`config.mk`:
```
export PLATFORM = ihp-sg13g2
export DESIGN_NAME = apb_requester_fsm
export DESIGN_NICKNAME = d
export VERILOG_FILES = /design/src/rtl/apb_req_pkg.sv /design/src/rtl/apb_slave_decode.sv /design/src/rtl/apb_requester_fsm.sv
export SDC_FILE = /design/constraint.sdc
export NUM_CORES = 1
export LEC_CHECK = 0
export BUFFER_PORTS_ARGS = -buffer_cell sg13g2_buf_2
export CORE_ASPECT_RATIO = 1.4
export CORE_MARGIN = 20
export CORE_UTILIZATION = 32
export CTS_CLUSTER_DIAMETER = 50
export DETAILED_ROUTE_END_ITERATION = 6
export PLACE_DENSITY = 0.63
export SYNTH_ARGS = -nofsm -noshare
export SYNTH_HDL_FRONTEND = slang
export SYNTH_SLANG_ARGS = --single-unit
```
`constraint.sdc`:
```
create_clock -name clk -period 2.2 [get_ports clk]
set_input_delay 0.11 -clock clk [delete_from_list [all_inputs] [get_ports clk]]
set_output_delay 0.11 -clock clk [all_outputs]
set_load 0.05 [all_outputs]
```
`src/rtl/apb_req_pkg.sv`:
```
// Shared types and helpers for the APB requester.
package apb_req_pkg;

  typedef enum logic [1:0] {IDLE, SETUP, ACCESS} apb_state_e;

  // Cause of an rsp_err, for debug display only.
  typedef enum logic [1:0] {
    CAUSE_NONE,
    CAUSE_SLVERR,
    CAUSE_DECODE,
    CAUSE_TIMEOUT
  } rsp_cause_e;

  // Width of the slave-index field; at least one bit so vectors stay legal.
  function automatic int unsigned sel_width(input int unsigned n);
    return (n > 1) ? $clog2(n) : 1;
  endfunction

  localparam int unsigned DEFAULT_NUM_SLAVES = 4;
  localparam int unsigned SEL_W              = sel_width(DEFAULT_NUM_SLAVES);

endpackage

```
`src/rtl/apb_slave_decode.sv`:
```
// Slave-index decoder: index field of the command address -> one-hot select
// plus a decode error for indices with no peripheral behind them.
module apb_slave_decode
  import apb_req_pkg::*;
#(
  parameter int unsigned NUM_SLAVES = 4,
  parameter int unsigned SW         = sel_width(NUM_SLAVES)
) (
  input  logic [SW-1:0]         index,
  output logic [NUM_SLAVES-1:0] sel,
  output logic                  decode_err
);

  // One-hot select, suppressed entirely for out-of-range indices
  always_comb begin
    decode_err = (32'(index) >= NUM_SLAVES);
    sel        = '0;
    if (!decode_err) sel[index] = 1'b1;
  end

endmodule

```
`src/rtl/apb_requester_fsm.sv`:
```
// APB requester: valid/ready command -> IDLE/SETUP/ACCESS transfer.
// Optional macro APB_REQ_TIMEOUT_EN bounds the ACCESS phase to TIMEOUT_CYC
// cycles; without it ACCESS waits for pready indefinitely.
module apb_requester_fsm
  import apb_req_pkg::*;
#(
  parameter int unsigned ADDR_W      = 16,
  parameter int unsigned DATA_W      = 32,
  parameter int unsigned NUM_SLAVES  = 4,
  parameter int unsigned SEL_LSB     = 12,
  parameter int unsigned TIMEOUT_CYC = 16
) (
  input  logic                  clk,
  input  logic                  resetn,
  input  logic                  cmd_valid,
  output logic                  cmd_ready,
  input  logic                  cmd_write,
  input  logic [ADDR_W-1:0]     cmd_addr,
  input  logic [DATA_W-1:0]     cmd_wdata,
  output logic                  rsp_valid,
  output logic [DATA_W-1:0]     rsp_rdata,
  output logic                  rsp_err,
  output logic [NUM_SLAVES-1:0] psel,
  output logic                  penable,
  output logic                  pwrite,
  output logic [ADDR_W-1:0]     paddr,
  output logic [DATA_W-1:0]     pwdata,
  input  logic [DATA_W-1:0]     prdata,
  input  logic                  pready,
  input  logic                  pslverr
);

  localparam int unsigned SW = sel_width(NUM_SLAVES);

  apb_state_e            state, state_next;
  logic [SW-1:0]         sel_index;
  logic [NUM_SLAVES-1:0] dec_sel;
  logic                  dec_err;
  logic                  accept, done, expired;

  logic                  cmd_ready_d, rsp_valid_d, rsp_err_d, penable_d, pwrite_d;
  logic [DATA_W-1:0]     rsp_rdata_d, pwdata_d;
  logic [NUM_SLAVES-1:0] psel_d;
  logic [ADDR_W-1:0]     paddr_d;

  // A single-slave bus has a zero-width index field: always slave 0
  if (NUM_SLAVES > 1) begin : g_idx
    assign sel_index = cmd_addr[SEL_LSB +: SW];
  end else begin : g_idx_one
    assign sel_index = '0;
  end

  apb_slave_decode #(
    .NUM_SLAVES (NUM_SLAVES),
    .SW         (SW)
  ) u_decode (
    .index      (sel_index),
    .sel        (dec_sel),
    .decode_err (dec_err)
  );

  assign accept = cmd_valid && cmd_ready;
  assign done   = (state == ACCESS) && penable && pready;

`ifdef APB_REQ_TIMEOUT_EN
  localparam int unsigned TO_W = $clog2(TIMEOUT_CYC + 1);
  logic [TO_W-1:0] to_cnt;

  // Counts stalled ACCESS cycles; zero on every entry to ACCESS
  always_ff @(posedge clk or negedge resetn) begin
    if (!resetn)                     to_cnt <= '0;
    else if (state != ACCESS)        to_cnt <= '0;
    else if (!pready)                to_cnt <= to_cnt + 1'b1;
  end

  // Expiry on the last allowed ACCESS cycle; a same-cycle pready wins
  assign expired = (state == ACCESS) && !pready && (to_cnt == TO_W'(TIMEOUT_CYC - 1));
`else
  assign expired = 1'b0;
`endif

  // State register
  always_ff @(posedge clk or negedge resetn) begin
    if (!resetn) state <= IDLE;
    else         state <= state_next;
  end

  // Next-state logic; a decode error is answered without leaving IDLE
  always_comb begin
    state_next = state;
    unique case (state)
      IDLE:    if (accept && !dec_err) state_next = SETUP;
      SETUP:   state_next = ACCESS;
      ACCESS:  if (done || expired) state_next = IDLE;
      default: state_next = IDLE;
    endcase
  end

  // Next values of the registered outputs
  always_comb begin
    cmd_ready_d = cmd_ready;
    rsp_valid_d = 1'b0;
    rsp_rdata_d = rsp_rdata;
    rsp_err_d   = rsp_err;
    psel_d      = psel;
    penable_d   = penable;
    pwrite_d    = pwrite;
    paddr_d     = paddr;
    pwdata_d    = pwdata;
    unique case (state)
      IDLE: begin
        // cmd_ready re-arms one cycle after any response, since it was low then
        cmd_ready_d = !accept;
        if (accept) begin
          pwrite_d = cmd_write;
          paddr_d  = cmd_addr;
          pwdata_d = cmd_wdata;
          if (dec_err) begin
            rsp_valid_d = 1'b1;
            rsp_err_d   = 1'b1;
            rsp_rdata_d = '0;
          end else begin
            psel_d = dec_sel;
          end
        end
      end
      SETUP: penable_d = 1'b1;
      ACCESS: begin
        if (done) begin
          psel_d      = '0;
          penable_d   = 1'b0;
          rsp_valid_d = 1'b1;
          rsp_err_d   = pslverr;
          rsp_rdata_d = pwrite ? '0 : prdata;
        end else if (expired) begin
          psel_d      = '0;
          penable_d   = 1'b0;
          rsp_valid_d = 1'b1;
          rsp_err_d   = 1'b1;
          rsp_rdata_d = '0;
        end
      end
      default: ;
    endcase
  end

  // Output registers
  always_ff @(posedge clk or negedge resetn) begin
    if (!resetn) begin
      cmd_ready <= 1'b1;
      rsp_valid <= 1'b0;
      rsp_rdata <= '0;
      rsp_err   <= 1'b0;
      psel      <= '0;
      penable   <= 1'b0;
      pwrite    <= 1'b0;
      paddr     <= '0;
      pwdata    <= '0;
    end else begin
      cmd_ready <= cmd_ready_d;
      rsp_valid <= rsp_valid_d;
      rsp_rdata <= rsp_rdata_d;
      rsp_err   <= rsp_err_d;
      psel      <= psel_d;
      penable   <= penable_d;
      pwrite    <= pwrite_d;
      paddr     <= paddr_d;
      pwdata    <= pwdata_d;
    end
  end

endmodule

```
Yosys cells after proc, flatten, opt, wreduce, memory -nomap -nowiden
Cells that the tools add are included.
{ "word_totals": {"ff_bits": 91, "input_bits": 86, "output_inout_bits": 89, "wordCells": 44} }
{ "classes": {"n_lt_le_gt_ge": 2, "eq_ne": 4, "muxes": 15, "reduce_logical": 13} }
{ "ops": {"columns": ["cell", "n"], "rows": [
  ["32-bit two-way mux", 2],
  ["4-bit two-way mux", 2],
  ["4-bit case mux with 2 select lines", 1],
  ["2-bit AND reduction", 4],
  ["2-bit case mux with 3 select lines", 1],
  ["1-bit two-way mux", 5],
  ["1-bit logical AND", 4],
  ["2-bit two-way mux", 2],
  ["2-bit inequality test (second input constant)", 2],
  ["2-bit nonzero test", 2],
  ["2-bit by 3-bit < comparator with 1-bit output (second input constant)", 1],
  ["3-bit AND reduction", 1],
  ["1-bit demux with 2-bit select", 1],
  ["2-bit by 1-bit == test with 1-bit output (second input constant)", 1],
  ["2-bit == test (second input constant)", 1],
  ["2-bit by 1-bit >= comparator with 1-bit output (second input constant)", 1],
  ["2-bit logical NOT", 1],
  ["1-bit case mux with 2 select lines", 1],
  ["1-bit logical NOT", 1]
]} }

Logic depth before layout (Yosys ltp)
Gate-level depths: netlist (run 1).
{ "depth": {"word_depth": 6, "depth_mapped": 5, "depth_no_buf": 3} }

By module
From an unflattened synthesis (run 1), not the netlist that was laid out.
{ "unflattened": {"hier_cells": 308, "area_unflattened_um2": 7170.5} }
{ "modules_own_cells": {"columns": ["mod", "n_inst", "cells_per_inst", "area_per_inst_um2", "seq_area_each_um2"], "rows": [
  ["apb_requester_fsm", 1, 302, 7121.5, 4458.0],
  ["apb_slave_decode", 1, 6, 49.0, 0.0]
]} }

Least setup slack after synthesis (run 1)
No wires, ideal clock.
{ "synth_timing": {"kind": "flip-flop to flip-flop", "start": "register penable", "end": "register rsp_rdata[10]", "setup_time_ns": 0.123, "arrival_ns": 0.901, "required_time_ns": 2.077, "slack_ns": 1.176, "stages_incl_launch_ff": 6, "n_path_buf": 2, "period_less_slack_ns": 1.024, "path_cell_list": "dfrbpq_1 -> and2_1 -> and2_1 -> buf_8 -> buf_16 -> mux2_1"} }
{ "synth_between": {"elab_chain_cells": 3} }
{ "synth_rtl": {"columns": ["element", "line", "text"], "rows": [
  ["start: declaration", "apb_requester_fsm.sv:24", "output logic penable,"],
  ["start signal: assignment", "apb_requester_fsm.sv:165", "penable <= penable_d;"],
  ["1-bit logical AND (2 in series)", "apb_requester_fsm.sv:63", "assign done = (state == ACCESS) && penable && pready;"],
  ["2-bit AND reduction (no source line)", null, null],
  ["end signal: assignment", "apb_requester_fsm.sv:162", "rsp_rdata <= rsp_rdata_d;"],
  ["end: declaration", "apb_requester_fsm.sv:21", "output logic [DATA_W-1:0] rsp_rdata,"]
]} }
No other way between the ends.
A chain may end at the register's enable or synchronous reset.

Worst setup path after layout (run 1)
{ "layout_timing": {"start": "register state[1]", "end": "register rsp_rdata[30]"} }
{ "layout_between": {"elab_chain_cells": 4} }
{ "layout_rtl": {"columns": ["element", "line", "text"], "rows": [
  ["start: declaration", "apb_requester_fsm.sv:35", "apb_state_e state, state_next;"],
  ["start signal: assignment", "apb_requester_fsm.sv:85", "else state <= state_next;"],
  ["2-bit == test (*)", "apb_requester_fsm.sv:63, apb_requester_fsm.sv:110", null],
  ["1-bit logical AND (2 in series)", "apb_requester_fsm.sv:63", null],
  ["2-bit AND reduction (no source line) (*)", null, null]
]} }
Mark *: on every way between the ends. The rest lies on a longest branch, timed or not.

==> flow_summary.html, run 1 <==
<table>
<tr><th>Metric</th><th>Value</th></tr>
<tr><th colspan="2">Route</th></tr>
<tr><td>Routed length on Metal2</td><td>8370 um</td></tr>
<tr><td>Remaining DRCs</td><td>0</td></tr>
<tr><td>Average wire per standard cell</td><td>30.8 um</td></tr>
<tr><td>Detailed-router iteration count before antenna repair</td><td>4</td></tr>
<tr><td>Via-per-instance ratio</td><td>5.22</td></tr>
<tr><td>Length of routed Metal4 wiring</td><td>72 um</td></tr>
<tr><td>Total wirelength of the detailed-routed design</td><td>15500 um</td></tr>
<tr><td>Number of vias after detailed routing</td><td>2627</td></tr>
<tr><td>Amount of wire on Metal3 after detailed routing</td><td>7060 um</td></tr>
<tr><td>Iter 0 DRT Violations</td><td>100</td></tr>
<tr><td>DRT antenna net count</td><td>0</td></tr>
<tr><th colspan="2">CTS</th></tr>
<tr><td>Clock buffer depth</td><td>2</td></tr>
<tr><td>Worst-Skew Late Latency</td><td>0.30 ns</td></tr>
<tr><td>Clock input transition at the sequential cells of the worst setup and hold paths</td><td>0.03 ns</td></tr>
<tr><td>CTS resizes</td><td>0</td></tr>
<tr><td>CTS tree</td><td>done</td></tr>
<tr><td>Number of H-tree levels</td><td>4</td></tr>
<tr><td>TritonCTS buffer count</td><td>17</td></tr>
<tr><td>Number of clock sinks seen by CTS</td><td>91</td></tr>
<tr><td>Clock Tree Root</td><td>sg13g2_buf_8</td></tr>
<tr><th colspan="2">Power</th></tr>
<tr><td>Internal power of the cells</td><td>3420 uW</td></tr>
<tr><td>Total chip power</td><td>3970 uW</td></tr>
<tr><td>Combinational share of power</td><td>3.6%</td></tr>
<tr><td>Net switching power figure</td><td>550 uW</td></tr>
<tr><td>Sequential Power Share</td><td>56.2%</td></tr>
<tr><td>Maximum ir drop on the vdd rail</td><td>0.0161 V</td></tr>
<tr><td>Fraction of power spent switching nets</td><td>13.8%</td></tr>
<tr><td>Share of total power in the clock network</td><td>40.2%</td></tr>
<tr><td>Pwr dens</td><td>405 nW/um^2</td></tr>
<tr><td>Leak</td><td>0.750 uW</td></tr>
<tr><th colspan="2">Timing</th></tr>
<tr><td>Worst Setup Slack, final</td><td>0.780 ns</td></tr>
<tr><td>Setup-failing EPs final</td><td>0</td></tr>
<tr><td>Slew @ Worst Pin</td><td>0.271 ns</td></tr>
<tr><td>Pins over their fanout limit</td><td>1</td></tr>
<tr><td>Rel. slew slack</td><td>89.2%</td></tr>
<tr><td>Fin crit period</td><td>1.42 ns</td></tr>
<tr><td>Hold slack</td><td>0.0165 ns</td></tr>
<tr><td>Final max-slew violation count</td><td>0</td></tr>
<tr><td>Worst-case clock skew</td><td>0.00560 ns</td></tr>
<tr><td>Sum of negative setup slack</td><td>0 ns</td></tr>
<tr><td>Count of endpoints failing hold in the final timing report</td><td>0</td></tr>
<tr><td>Portion of the clock cycle consumed by the worst path in the final layout</td><td>64.5%</td></tr>
<tr><td>Setup repair after global routing missed its margin</td><td>false</td></tr>
<tr><td>Maximum clock frequency</td><td>704 MHz</td></tr>
<tr><th colspan="2">Job</th></tr>
<tr><td>Max capacitance violation total</td><td>0</td></tr>
<tr><th colspan="2">Yosys</th></tr>
<tr><td>Yosys warnings</td><td>1</td></tr>
<tr><td>Syn_area_per_cell</td><td>27.5 sq um</td></tr>
<tr><td>Synth unique cells</td><td>19</td></tr>
<tr><td>Syn Std Cell Area</td><td>6770 sq um</td></tr>
<tr><td>Share of synthesized area occupied by flip-flops and latches</td><td>65.8%</td></tr>
<tr><td>Post-synthesis register bit count</td><td>91</td></tr>
<tr><td>Net count after synthesis</td><td>332</td></tr>
<tr><td>Gate Count Post-Synth</td><td>246</td></tr>
<tr><th colspan="2">Floorplanning</th></tr>
<tr><td>Tap Cells</td><td>0</td></tr>
<tr><td>I/O pin count</td><td>175</td></tr>
<tr><td>Die W</td><td>163 um</td></tr>
<tr><td>Die area</td><td>34600 sq um</td></tr>
<tr><td>Chip Height</td><td>212 um</td></tr>
<tr><td>Cell Rows</td><td>44</td></tr>
<tr><td>Effective utilization at floorplan</td><td>33.3%</td></tr>
<tr><td>Placeable core region</td><td>20400 sq um</td></tr>
<tr><th colspan="2">Global routing</th></tr>
<tr><td>Via count of the first global-routing pass</td><td>3027</td></tr>
<tr><td>GR Metal4 Demand/Resource</td><td>0%</td></tr>
<tr><td>Number of antenna violations at the first check in global routing</td><td>0</td></tr>
<tr><td>Global-route wire length before repair</td><td>22600 um</td></tr>
<tr><td>Metal3 Track Usage GR</td><td>9.74%</td></tr>
<tr><td>Busiest metal layer after global routing</td><td>Metal2</td></tr>
<tr><td>Overflow left after global routing</td><td>0</td></tr>
<tr><td>Total global-route track usage</td><td>6.05%</td></tr>
<tr><td>Maximum number of pins on one net before global-route repair</td><td>17</td></tr>
<tr><td>Metal2 usage</td><td>15.0%</td></tr>
<tr><th colspan="2">Place</th></tr>
<tr><td>Buffers on Ports</td><td>174</td></tr>
<tr><td>Detailed Place HPWL</td><td>12000 um</td></tr>
<tr><td>Post-placement worst setup slack</td><td>0.772 ns</td></tr>
<tr><td>GPL Wtd Cong</td><td>0.598</td></tr>
<tr><th colspan="2">Cells and area</th></tr>
<tr><td>Most common cell after layout, fill and taps aside</td><td>sg13g2_buf_2</td></tr>
<tr><td>Storage cell area</td><td>4460 sq um</td></tr>
<tr><td>Fin nets</td><td>586</td></tr>
<tr><td>Area of combinational cells with multiple inputs</td><td>2010 sq um</td></tr>
<tr><td>Commonest non-fill, non-tap cells in the layout</td><td>sg13g2_buf_2 (176), sg13g2_dfrbpq_1 (91), sg13g2_mux2_1 (82), sg13g2_dlygate4sd3_1 (43), sg13g2_nor2b_1 (33)</td></tr>
<tr><td># diodes</td><td>0</td></tr>
<tr><td>Share of post-route cells with drive strength above 1</td><td>39.4%</td></tr>
<tr><td>Fill cell count</td><td>1109</td></tr>
<tr><td>Area overhead of the layout relative to synthesis</td><td>44.6%</td></tr>
<tr><th colspan="2">Critical path</th></tr>
<tr><td>Arr. time, crit path</td><td>1.60 ns</td></tr>
<tr><td>Top Family by Delay on Critical Path</td><td>simple AND/OR/NAND/NOR gates</td></tr>
<tr><td>Setup crit start kind</td><td>flop</td></tr>
<tr><td>Cell chain of the critical path</td><td>nor2b_2 &gt; and2_1 &gt; buf_2 &gt; buf_1 &gt; mux2_1</td></tr>
<tr><td>Category of the worst setup path capture point</td><td>flop</td></tr>
<tr><td>Worst path buffer plus inverter count</td><td>2</td></tr>
<tr><td>Req. time, crit path</td><td>2.38 ns</td></tr>
<tr><td>Biggest cell delay along the critical path</td><td>0.25 ns</td></tr>
<tr><td>Maximum fanout along the worst path</td><td>8</td></tr>
<tr><td>Slowest cell on the critical path</td><td>sg13g2_and2_1</td></tr>
<tr><td>Worst Path Class, Setup</td><td>flop to flop</td></tr>
<tr><th colspan="2">Hold path</th></tr>
<tr><td>Worst hold-check path type</td><td>primary input to flop</td></tr>
<tr><th colspan="2">Outcome</th></tr>
<tr><td>Failing checks</td><td>max-fanout violations</td></tr>
<tr><td>Outcome</td><td>finished with violations</td></tr>
</table>
registers in the layout, summed over array words and instances, names as in the netlist:
name and count:
psel 4, pwrite 1, rsp_err 1, penable 1, rsp_rdata 32, cmd_ready 1
rsp_valid 1, pwdata 32, paddr 16, state 2
layout make-up:
type | instances | share of cell area (%)
timing repair buffer | 249 | 25.7
multi-input combinational | 135 | 20.5
clock inverter | 5 | 0.278
clock buffer | 17 | 7.65
sequential | 91 | 45.5
inverter | 6 | 0.333
synth_stat cells:
master | n | share of area [%]
sg13g2_buf_2 | 1 | 0.13
sg13g2_buf_1 | 4 | 0.43
sg13g2_o21ai_1 | 2 | 0.27
sg13g2_nor3_1 | 4 | 0.54
sg13g2_mux2_1 | 82 | 22
sg13g2_a22oi_1 | 1 | 0.16
sg13g2_buf_16 | 3 | 2.0
sg13g2_nand2_1 | 2 | 0.21
sg13g2_mux2_2 | 4 | 1.2
sg13g2_nand2b_1 | 1 | 0.13
sg13g2_buf_4 | 5 | 1.1
sg13g2_dfrbpq_1 | 91 | 66
sg13g2_nor2_1 | 1 | 0.11
sg13g2_inv_1 | 6 | 0.48
sg13g2_nor2b_1 | 33 | 4.4
sg13g2_and2_1 | 2 | 0.27
sg13g2_buf_8 | 1 | 0.35
sg13g2_nor2b_2 | 1 | 0.19
sg13g2_a21oi_1 | 2 | 0.27
metrics by stage:
step / cell area [sq um] / instances / util [%]
floorplan: 6770 / 246 / -
global placement: 8320 / 438 / 40.9
detailed placement: 8320 / 438 / 40.9
CTS: 9710 / 498 / 47.7
global route: 9800 / 503 / 48.1
finish: 9800 / 503 / 48.1
per-layer routing:
metal / vias to the layer above / share of wire (%)
Metal2: 1190 / 54
Metal3: 15 / 46
Metal1: 1422 / -
Metal4: 0 / 0.46
Metal5: - / 0
cell families after synthesis:
logic type / synth area share (%)
buffers and inverters: 4.47
AND/OR/NAND/NOR: 5.87
multiplexers: 23.1
AO/OA/AOI/OAI: 0.696
flip-flops: 65.8
timing repair:
action	CTS	global route
hold buffers	38	5
setup buffers	0	0
hold endpoints to repair	38	5
power groups by stage:
stage / Sequential, uW / Combinational, uW / Clock [uW]
after floorplan: 2250 / 15.0 / 0
after global placement: 2250 / 93.0 / 0
after detailed placement: 2250 / 94.1 / 0
after CTS: 2230 / 135 / 1630
after global routing: 2230 / 153 / 1690
final: 2230 / 141 / 1600
path summary, 6_finish.rpt:
| kind | startpoint | endpoint | slack (ns) | depth (start not counted) |
|---|---|---|---|---|
| worst max-delay path | state[1] | rsp_rdata[30] | 0.78 | 5 |
| worst min-delay path | cmd_wdata[0] | pwdata[0] | 0.02 | 2 |
| worst max register to register | state[1] | rsp_rdata[30] | 0.78 | 5 |
| worst min register to register | penable | penable | 0.31 | 2 |
| max in group asynchronous | resetn | psel[3] | 1.49 | 4 |
| min in group asynchronous | resetn | pwdata[20] | 0.04 | 1 |
No activity file was read; power rests on OpenSTA's default activity.
==> inputs of run 2 (changes only) <==
- PLACE_DENSITY: 0.63 -> 0.66
- clock period: 2.2 -> 1.2 ns (I/O delays scaled with it)
==> run 2 against run 1 <==
Net effect:
- critical path depth is the same
- clock-buffer cell count did not move
- sequential cell count stayed put
- power rose by 84%
- maximum frequency rose by 32%
- the flow still finishes with violations (max-fanout violations)
- critical endpoint is now pwdata[27]
- register-to-register slack lost 0.66 ns
==> flow_summary.html, run 2 (synthesis results as in run 1) <==
<table>
<tr><th>Metric</th><th>Value</th></tr>
<tr><th colspan="2">Power</th></tr>
<tr><td>Combinational share of power</td><td>3.9%</td></tr>
<tr><td>Internal power of the cells</td><td>6290 uW</td></tr>
<tr><td>Net switching power figure</td><td>1000 uW</td></tr>
<tr><td>Leak</td><td>0.739 uW</td></tr>
<tr><td>Share of total power in the clock network</td><td>40.0%</td></tr>
<tr><td>Pwr dens</td><td>724 nW/um^2</td></tr>
<tr><td>Sequential Power Share</td><td>56.1%</td></tr>
<tr><td>Total chip power</td><td>7290 uW</td></tr>
<tr><td>Maximum ir drop on the vdd rail</td><td>0.00669 V</td></tr>
<tr><td>Fraction of power spent switching nets</td><td>13.7%</td></tr>
<tr><th colspan="2">Floorplanning</th></tr>
<tr><td>I/O pin count</td><td>175</td></tr>
<tr><td>Placeable core region</td><td>20400 sq um</td></tr>
<tr><td>Cell Rows</td><td>44</td></tr>
<tr><td>Tap Cells</td><td>0</td></tr>
<tr><td>Effective utilization at floorplan</td><td>33.3%</td></tr>
<tr><td>Die W</td><td>163 um</td></tr>
<tr><td>Die area</td><td>34600 sq um</td></tr>
<tr><td>Chip Height</td><td>212 um</td></tr>
<tr><th colspan="2">Route</th></tr>
<tr><td>Average wire per standard cell</td><td>31.4 um</td></tr>
<tr><td>Detailed-router iteration count before antenna repair</td><td>5</td></tr>
<tr><td>Remaining DRCs</td><td>0</td></tr>
<tr><td>Via-per-instance ratio</td><td>5.25</td></tr>
<tr><td>Iter 0 DRT Violations</td><td>72</td></tr>
<tr><td>Number of vias after detailed routing</td><td>2714</td></tr>
<tr><td>Total wirelength of the detailed-routed design</td><td>16200 um</td></tr>
<tr><td>DRT antenna net count</td><td>0</td></tr>
<tr><th colspan="2">Critical path</th></tr>
<tr><td>Worst path buffer plus inverter count</td><td>2</td></tr>
<tr><td>Maximum fanout along the worst path</td><td>8</td></tr>
<tr><td>Top Family by Delay on Critical Path</td><td>buffers and inverters</td></tr>
<tr><td>Slowest cell on the critical path</td><td>sg13g2_dfrbpq_1</td></tr>
<tr><td>Cell chain of the critical path</td><td>nor2_1 &gt; nand2_1 &gt; buf_4 &gt; buf_1 &gt; mux2_1</td></tr>
<tr><td>Worst Path Class, Setup</td><td>flop to flop</td></tr>
<tr><td>Category of the worst setup path capture point</td><td>flop</td></tr>
<tr><td>Req. time, crit path</td><td>1.37 ns</td></tr>
<tr><td>Arr. time, crit path</td><td>1.25 ns</td></tr>
<tr><td>Biggest cell delay along the critical path</td><td>0.21 ns</td></tr>
<tr><td>Setup crit start kind</td><td>flop</td></tr>
<tr><th colspan="2">Outcome</th></tr>
<tr><td>Failing checks</td><td>max-fanout violations</td></tr>
<tr><td>Outcome</td><td>finished with violations</td></tr>
<tr><th colspan="2">Timing</th></tr>
<tr><td>Pins over their fanout limit</td><td>1</td></tr>
<tr><td>Final max-slew violation count</td><td>0</td></tr>
<tr><td>Worst-case clock skew</td><td>0.00499 ns</td></tr>
<tr><td>Sum of negative setup slack</td><td>0 ns</td></tr>
<tr><td>Count of endpoints failing hold in the final timing report</td><td>0</td></tr>
<tr><td>Setup-failing EPs final</td><td>0</td></tr>
<tr><td>Fin crit period</td><td>1.08 ns</td></tr>
<tr><td>Rel. slew slack</td><td>90.0%</td></tr>
<tr><td>Maximum clock frequency</td><td>927 MHz</td></tr>
<tr><td>Slew @ Worst Pin</td><td>0.252 ns</td></tr>
<tr><td>Setup repair after global routing missed its margin</td><td>false</td></tr>
<tr><td>Portion of the clock cycle consumed by the worst path in the final layout</td><td>89.9%</td></tr>
<tr><td>Hold slack</td><td>0.0269 ns</td></tr>
<tr><th colspan="2">Global routing</th></tr>
<tr><td>Metal2 usage</td><td>15.8%</td></tr>
<tr><td>Global-route wire length before repair</td><td>23500 um</td></tr>
<tr><td>Busiest metal layer after global routing</td><td>Metal2</td></tr>
<tr><td>Number of antenna violations at the first check in global routing</td><td>0</td></tr>
<tr><td>Total global-route track usage</td><td>6.28%</td></tr>
<tr><td>Metal3 Track Usage GR</td><td>9.93%</td></tr>
<tr><td>Via count of the first global-routing pass</td><td>3066</td></tr>
<tr><td>GR Metal4 Demand/Resource</td><td>0%</td></tr>
<tr><td>Maximum number of pins on one net before global-route repair</td><td>17</td></tr>
<tr><td>Overflow left after global routing</td><td>0</td></tr>
<tr><th colspan="2">Place</th></tr>
<tr><td>Buffers on Ports</td><td>174</td></tr>
<tr><td>Inst Count DP</td><td>445</td></tr>
<tr><td>Detailed Place HPWL</td><td>12200 um</td></tr>
<tr><td>Instance area at placement</td><td>8480 sq um</td></tr>
<tr><td>GPL Wtd Cong</td><td>0.587</td></tr>
<tr><th colspan="2">Cells and area</th></tr>
<tr><td>Commonest non-fill, non-tap cells in the layout</td><td>sg13g2_buf_2 (186), sg13g2_dfrbpq_1 (91), sg13g2_mux2_1 (82), sg13g2_dlygate4sd3_1 (50), sg13g2_nor2b_1 (33)</td></tr>
<tr><td>Area overhead of the layout relative to synthesis</td><td>48.6%</td></tr>
<tr><td># diodes</td><td>0</td></tr>
<tr><td>Share of post-route cells with drive strength above 1</td><td>41.4%</td></tr>
<tr><td>Fin nets</td><td>600</td></tr>
<tr><td>Post-Layout Inst Area</td><td>10100 sq um</td></tr>
<tr><td>Largest registers</td><td>pwdata x32, rsp_rdata x32, paddr x16</td></tr>
<tr><td>Non-Filler Instances</td><td>517</td></tr>
<tr><td>Most common cell after layout, fill and taps aside</td><td>sg13g2_buf_2</td></tr>
<tr><th colspan="2">CTS</th></tr>
<tr><td>TritonCTS buffer count</td><td>17</td></tr>
<tr><td>Clock input transition at the sequential cells of the worst setup and hold paths</td><td>0.03 ns</td></tr>
<tr><td>Worst-Skew Late Latency</td><td>0.29 ns</td></tr>
<tr><td>CTS tree</td><td>done</td></tr>
<tr><td>Number of H-tree levels</td><td>4</td></tr>
<tr><td>Number of buffers added for setup after CTS</td><td>0</td></tr>
<tr><td>Clock buffer depth</td><td>2</td></tr>
<tr><td>Number of clock sinks seen by CTS</td><td>91</td></tr>
<tr><td>Clock Tree Root</td><td>sg13g2_buf_8</td></tr>
<tr><th colspan="2">Job</th></tr>
<tr><td>Max capacitance violation total</td><td>0</td></tr>
<tr><th colspan="2">Hold path</th></tr>
<tr><td>Worst hold-check path type</td><td>primary input to async pin</td></tr>
</table>
==> run 2: cell count changes in the layout (fill, tap and decap cells not counted) <==
cell / before / now
sg13g2_buf_8: 1 / 6
sg13g2_dlygate4sd3_1: 43 / 50
sg13g2_buf_4: 0 / 1
sg13g2_buf_2: 176 / 186
sg13g2_buf_1: 30 / 21
==> run 2: path summary, 6_finish.rpt <==
path / cells past startpoint / slack, ns / from / to
worst max-delay path: 5 / 0.12 / state[1] / pwdata[27]
worst min-delay path: 1 / 0.03 / resetn / pwdata[19]
worst max register to register: 5 / 0.12 / state[1] / pwdata[27]
worst min register to register: 1 / 0.31 / rsp_rdata[19] / rsp_rdata[19]
max in group asynchronous: 3 / 0.78 / resetn / state[1]
min in group clk: 4 / 0.03 / pready / penable
==> run 2: stage by stage <==
stage               utilization [%]  worst slack (ns)
global placement               41.6             0.139
finish                         49.5             0.121
global route                   49.5            0.0371
floorplan                         -             0.176
CTS                            49.5             0.103
detailed placement             41.6             0.103
==> run 2: metal layers <==
metal	vias up	routed length, um
Metal5	-	0
Metal2	1241	8900
Metal4	0	100
Metal1	1451	-
Metal3	22	7240
==> run 2: repair_timing <==
item,in CTS,in global routing
hold endpoints to repair,50,0
hold buffers,50,0
resized for setup,0,0
==> run 2: power groups by stage <==
stage	Sequential [uW]	Combinational (uW)	Clock [uW]
after floorplan	4130	27.4	0
after global placement	4130	179	0
after detailed placement	4130	182	0
after CTS	4090	281	2980
after global routing	4090	305	3080
final	4090	284	2910
==> run 2: cell type report <==
class	instances	area, sq um
fillers	1096	10300
flip-flops and latches	91	4460
repair buffers	263	2790
multi-input cells	135	2010
clock buffers	17	749
inverters	6	32.7
clock inverters	5	27.2
==> inputs of run 3 (changes only) <==
- CORE_MARGIN: 20 -> 18
==> run 3 against run 2 <==
Net effect:
- the run still ends with max-fanout violations unresolved
- via count is 0.33% lower
- power hardly changed
- critical path depth is the same
- design area decreased by 0.77%
- clock-buffer cell count stayed put
- worst setup slack better by 0.042 ns
- combinational power shrank 2%
- non-clock buffer count decreased by 3
- utilization down 1.5 points
- die area decreased by 4.3%
- largest cell class unchanged
==> flow_summary.html, run 3 (synthesis results as in run 1) <==
<table>
<tr><th>Metric</th><th>Value</th></tr>
<tr><th colspan="2">Outcome</th></tr>
<tr><td>Outcome</td><td>finished with violations</td></tr>
<tr><td>Failing checks</td><td>max-fanout violations</td></tr>
<tr><th colspan="2">Cells and area</th></tr>
<tr><td>Share of post-route cells with drive strength above 1</td><td>41.2%</td></tr>
<tr><td>Largest registers</td><td>pwdata x32, rsp_rdata x32, paddr x16</td></tr>
<tr><td># diodes</td><td>0</td></tr>
<tr><td>Area overhead of the layout relative to synthesis</td><td>47.5%</td></tr>
<tr><td>Fill cell count</td><td>1137</td></tr>
<tr><td>Fin nets</td><td>597</td></tr>
<tr><td>Non-Filler Instances</td><td>514</td></tr>
<tr><td>Commonest non-fill, non-tap cells in the layout</td><td>sg13g2_buf_2 (187), sg13g2_dfrbpq_1 (91), sg13g2_mux2_1 (82), sg13g2_dlygate4sd3_1 (50), sg13g2_nor2b_1 (33)</td></tr>
<tr><td>Most common cell after layout, fill and taps aside</td><td>sg13g2_buf_2</td></tr>
<tr><td>Fin util</td><td>48.0%</td></tr>
<tr><th colspan="2">Timing</th></tr>
<tr><td>Slew @ Worst Pin</td><td>0.260 ns</td></tr>
<tr><td>Setup repair after global routing missed its margin</td><td>false</td></tr>
<tr><td>Sum of negative setup slack</td><td>0 ns</td></tr>
<tr><td>Worst-case clock skew</td><td>0.00284 ns</td></tr>
<tr><td>Maximum clock frequency</td><td>964 MHz</td></tr>
<tr><td>Rel. slew slack</td><td>89.6%</td></tr>
<tr><td>Final max-slew violation count</td><td>0</td></tr>
<tr><td>Setup-failing EPs final</td><td>0</td></tr>
<tr><td>Fin crit period</td><td>1.04 ns</td></tr>
<tr><td>Count of endpoints failing hold in the final timing report</td><td>0</td></tr>
<tr><td>Pins over their fanout limit</td><td>1</td></tr>
<tr><td>Portion of the clock cycle consumed by the worst path in the final layout</td><td>86.4%</td></tr>
<tr><th colspan="2">CTS</th></tr>
<tr><td>CTS tree</td><td>done</td></tr>
<tr><td>TritonCTS buffer count</td><td>17</td></tr>
<tr><td>Clock Tree Root</td><td>sg13g2_buf_8</td></tr>
<tr><td>Clock input transition at the sequential cells of the worst setup and hold paths</td><td>0.03 ns</td></tr>
<tr><td>Number of clock sinks seen by CTS</td><td>91</td></tr>
<tr><td>Clock buffer depth</td><td>2</td></tr>
<tr><td>Worst-Skew Late Latency</td><td>0.29 ns</td></tr>
<tr><td>Number of buffers added for setup after CTS</td><td>0</td></tr>
<tr><td>Number of H-tree levels</td><td>4</td></tr>
<tr><th colspan="2">Global routing</th></tr>
<tr><td>Total global-route track usage</td><td>6.40%</td></tr>
<tr><td>Overflow left after global routing</td><td>0</td></tr>
<tr><td>GR Metal4 Demand/Resource</td><td>0%</td></tr>
<tr><td>Maximum number of pins on one net before global-route repair</td><td>17</td></tr>
<tr><td>Global-route wire length before repair</td><td>23100 um</td></tr>
<tr><td>Via count of the first global-routing pass</td><td>3094</td></tr>
<tr><td>Metal3 Track Usage GR</td><td>10.1%</td></tr>
<tr><td>Busiest metal layer after global routing</td><td>Metal2</td></tr>
<tr><td>Metal2 usage</td><td>16.4%</td></tr>
<tr><td>Number of antenna violations at the first check in global routing</td><td>0</td></tr>
<tr><th colspan="2">Critical path</th></tr>
<tr><td>Arr. time, crit path</td><td>1.21 ns</td></tr>
<tr><td>Maximum fanout along the worst path</td><td>8</td></tr>
<tr><td>Category of the worst setup path capture point</td><td>flop</td></tr>
<tr><td>Worst Path Class, Setup</td><td>flop to flop</td></tr>
<tr><td>Cell count of the worst reg-to-reg path</td><td>5</td></tr>
<tr><td>Reg2Reg Setup Slack</td><td>0.16 ns</td></tr>
<tr><td>Setup crit start kind</td><td>flop</td></tr>
<tr><td>Worst reg2reg path endpoint</td><td>pwdata[22]</td></tr>
<tr><td>Req. time, crit path</td><td>1.37 ns</td></tr>
<tr><td>Launch instance of the worst register-to-register path</td><td>state[1]</td></tr>
<tr><th colspan="2">Floorplanning</th></tr>
<tr><td>Tap Cells</td><td>0</td></tr>
<tr><td>I/O pin count</td><td>175</td></tr>
<tr><td>Die W</td><td>159 um</td></tr>
<tr><td>Chip Height</td><td>208 um</td></tr>
<tr><td>Cell Rows</td><td>45</td></tr>
<tr><td>Placeable core region</td><td>20800 sq um</td></tr>
<tr><td>Effective utilization at floorplan</td><td>32.5%</td></tr>
<tr><td>Die area</td><td>33100 sq um</td></tr>
<tr><th colspan="2">Place</th></tr>
<tr><td>Buffers on Ports</td><td>174</td></tr>
<tr><td>Detailed Place HPWL</td><td>11900 um</td></tr>
<tr><td>GPL Wtd Cong</td><td>0.592</td></tr>
<tr><td>Inst Count DP</td><td>442</td></tr>
<tr><th colspan="2">Hold path</th></tr>
<tr><td>Worst hold-check path type</td><td>primary input to async pin</td></tr>
<tr><th colspan="2">Job</th></tr>
<tr><td>Max capacitance violation total</td><td>0</td></tr>
<tr><th colspan="2">Power</th></tr>
<tr><td>Leak</td><td>0.771 uW</td></tr>
<tr><td>Pwr dens</td><td>730 nW/um^2</td></tr>
<tr><td>Maximum ir drop on the vdd rail</td><td>0.0195 V</td></tr>
<tr><td>Total chip power</td><td>7290 uW</td></tr>
<tr><th colspan="2">Route</th></tr>
<tr><td>Via-per-instance ratio</td><td>5.26</td></tr>
<tr><td>DRT antenna net count</td><td>0</td></tr>
<tr><td>Remaining DRCs</td><td>0</td></tr>
<tr><td>Total wirelength of the detailed-routed design</td><td>15600 um</td></tr>
<tr><td>Detailed-router iteration count before antenna repair</td><td>4</td></tr>
<tr><td>Iter 0 DRT Violations</td><td>73</td></tr>
<tr><td>Number of vias after detailed routing</td><td>2705</td></tr>
<tr><td>Average wire per standard cell</td><td>30.4 um</td></tr>
</table>
run 3: changes by cell type in the layout (fill, tap and decap cells not counted):
| cell | delta |
|---|---|
| sg13g2_buf_1 | -1 |
| sg13g2_buf_2 | +1 |
| sg13g2_buf_4 | +1 |
| sg13g2_buf_8 | -4 |
run 3: stage by stage:
step	hold slack [ns]	worst slack, ns	cell area, sq um
after floorplan	0.157	0.176	6770
after global placement	0.251	0.189	8400
after detailed placement	0.253	0.138	8400
after CTS	0.00471	0.147	9990
after global routing	0.00668	0.0721	9990
final	0.0232	0.163	9990
run 3: repair_timing:
action	4_1_cts	5_1_grt
setup endpoints to repair	0	0
endpoints found under the hold margin	50	0
resized for setup	0	0
hold buffers	50	0
run 3: metal layers:
layer | wire (um) | up-vias
Metal1 | - | 1446
Metal2 | 8620 | 1247
Metal3 | 6960 | 12
Metal4 | 55 | 0
Metal5 | 0 | -
run 3: worst max-delay path: stages (launching register included):
cell and delay, ns:
sg13g2_dfrbpq_1 0.22, sg13g2_nor2_1 0.08, sg13g2_nand2_1 0.06, sg13g2_buf_4 0.12, sg13g2_buf_1 0.23, sg13g2_mux2_1 0.21
run 3: worst max-delay path by stage:
stage              from            end  slack (ns)  cells past startpoint
2_1_floorplan   penable  rsp_rdata[10]        0.18                      5
3_3_place_gp   state[0]       paddr[8]        0.19                      5
3_5_place_dp   state[1]     pwdata[24]        0.14                      5
4_1_cts        state[1]     pwdata[25]        0.15                      5
5_1_grt          pwrite         pwrite        0.07                      2
6_report       state[1]     pwdata[22]        0.16                      5
run 3: cell type report:
cell class                 count  area (sq um)  share of cell area [%]
sequential                    91          4460                    44.6
timing repair buffer         260          2710                    27.1
multi-input combinational    135          2010                    20.1
clock buffer                  17           749                    7.50
inverter                       6          32.7                   0.327
clock inverter                 5          27.2                   0.272
run 3: report_power, final:
| part | internal [uW] | switching, uW |
|---|---|---|
| sequential | 4090 | 0 |
| combinational | 187 | 91.4 |
| clock | 2000 | 912 |
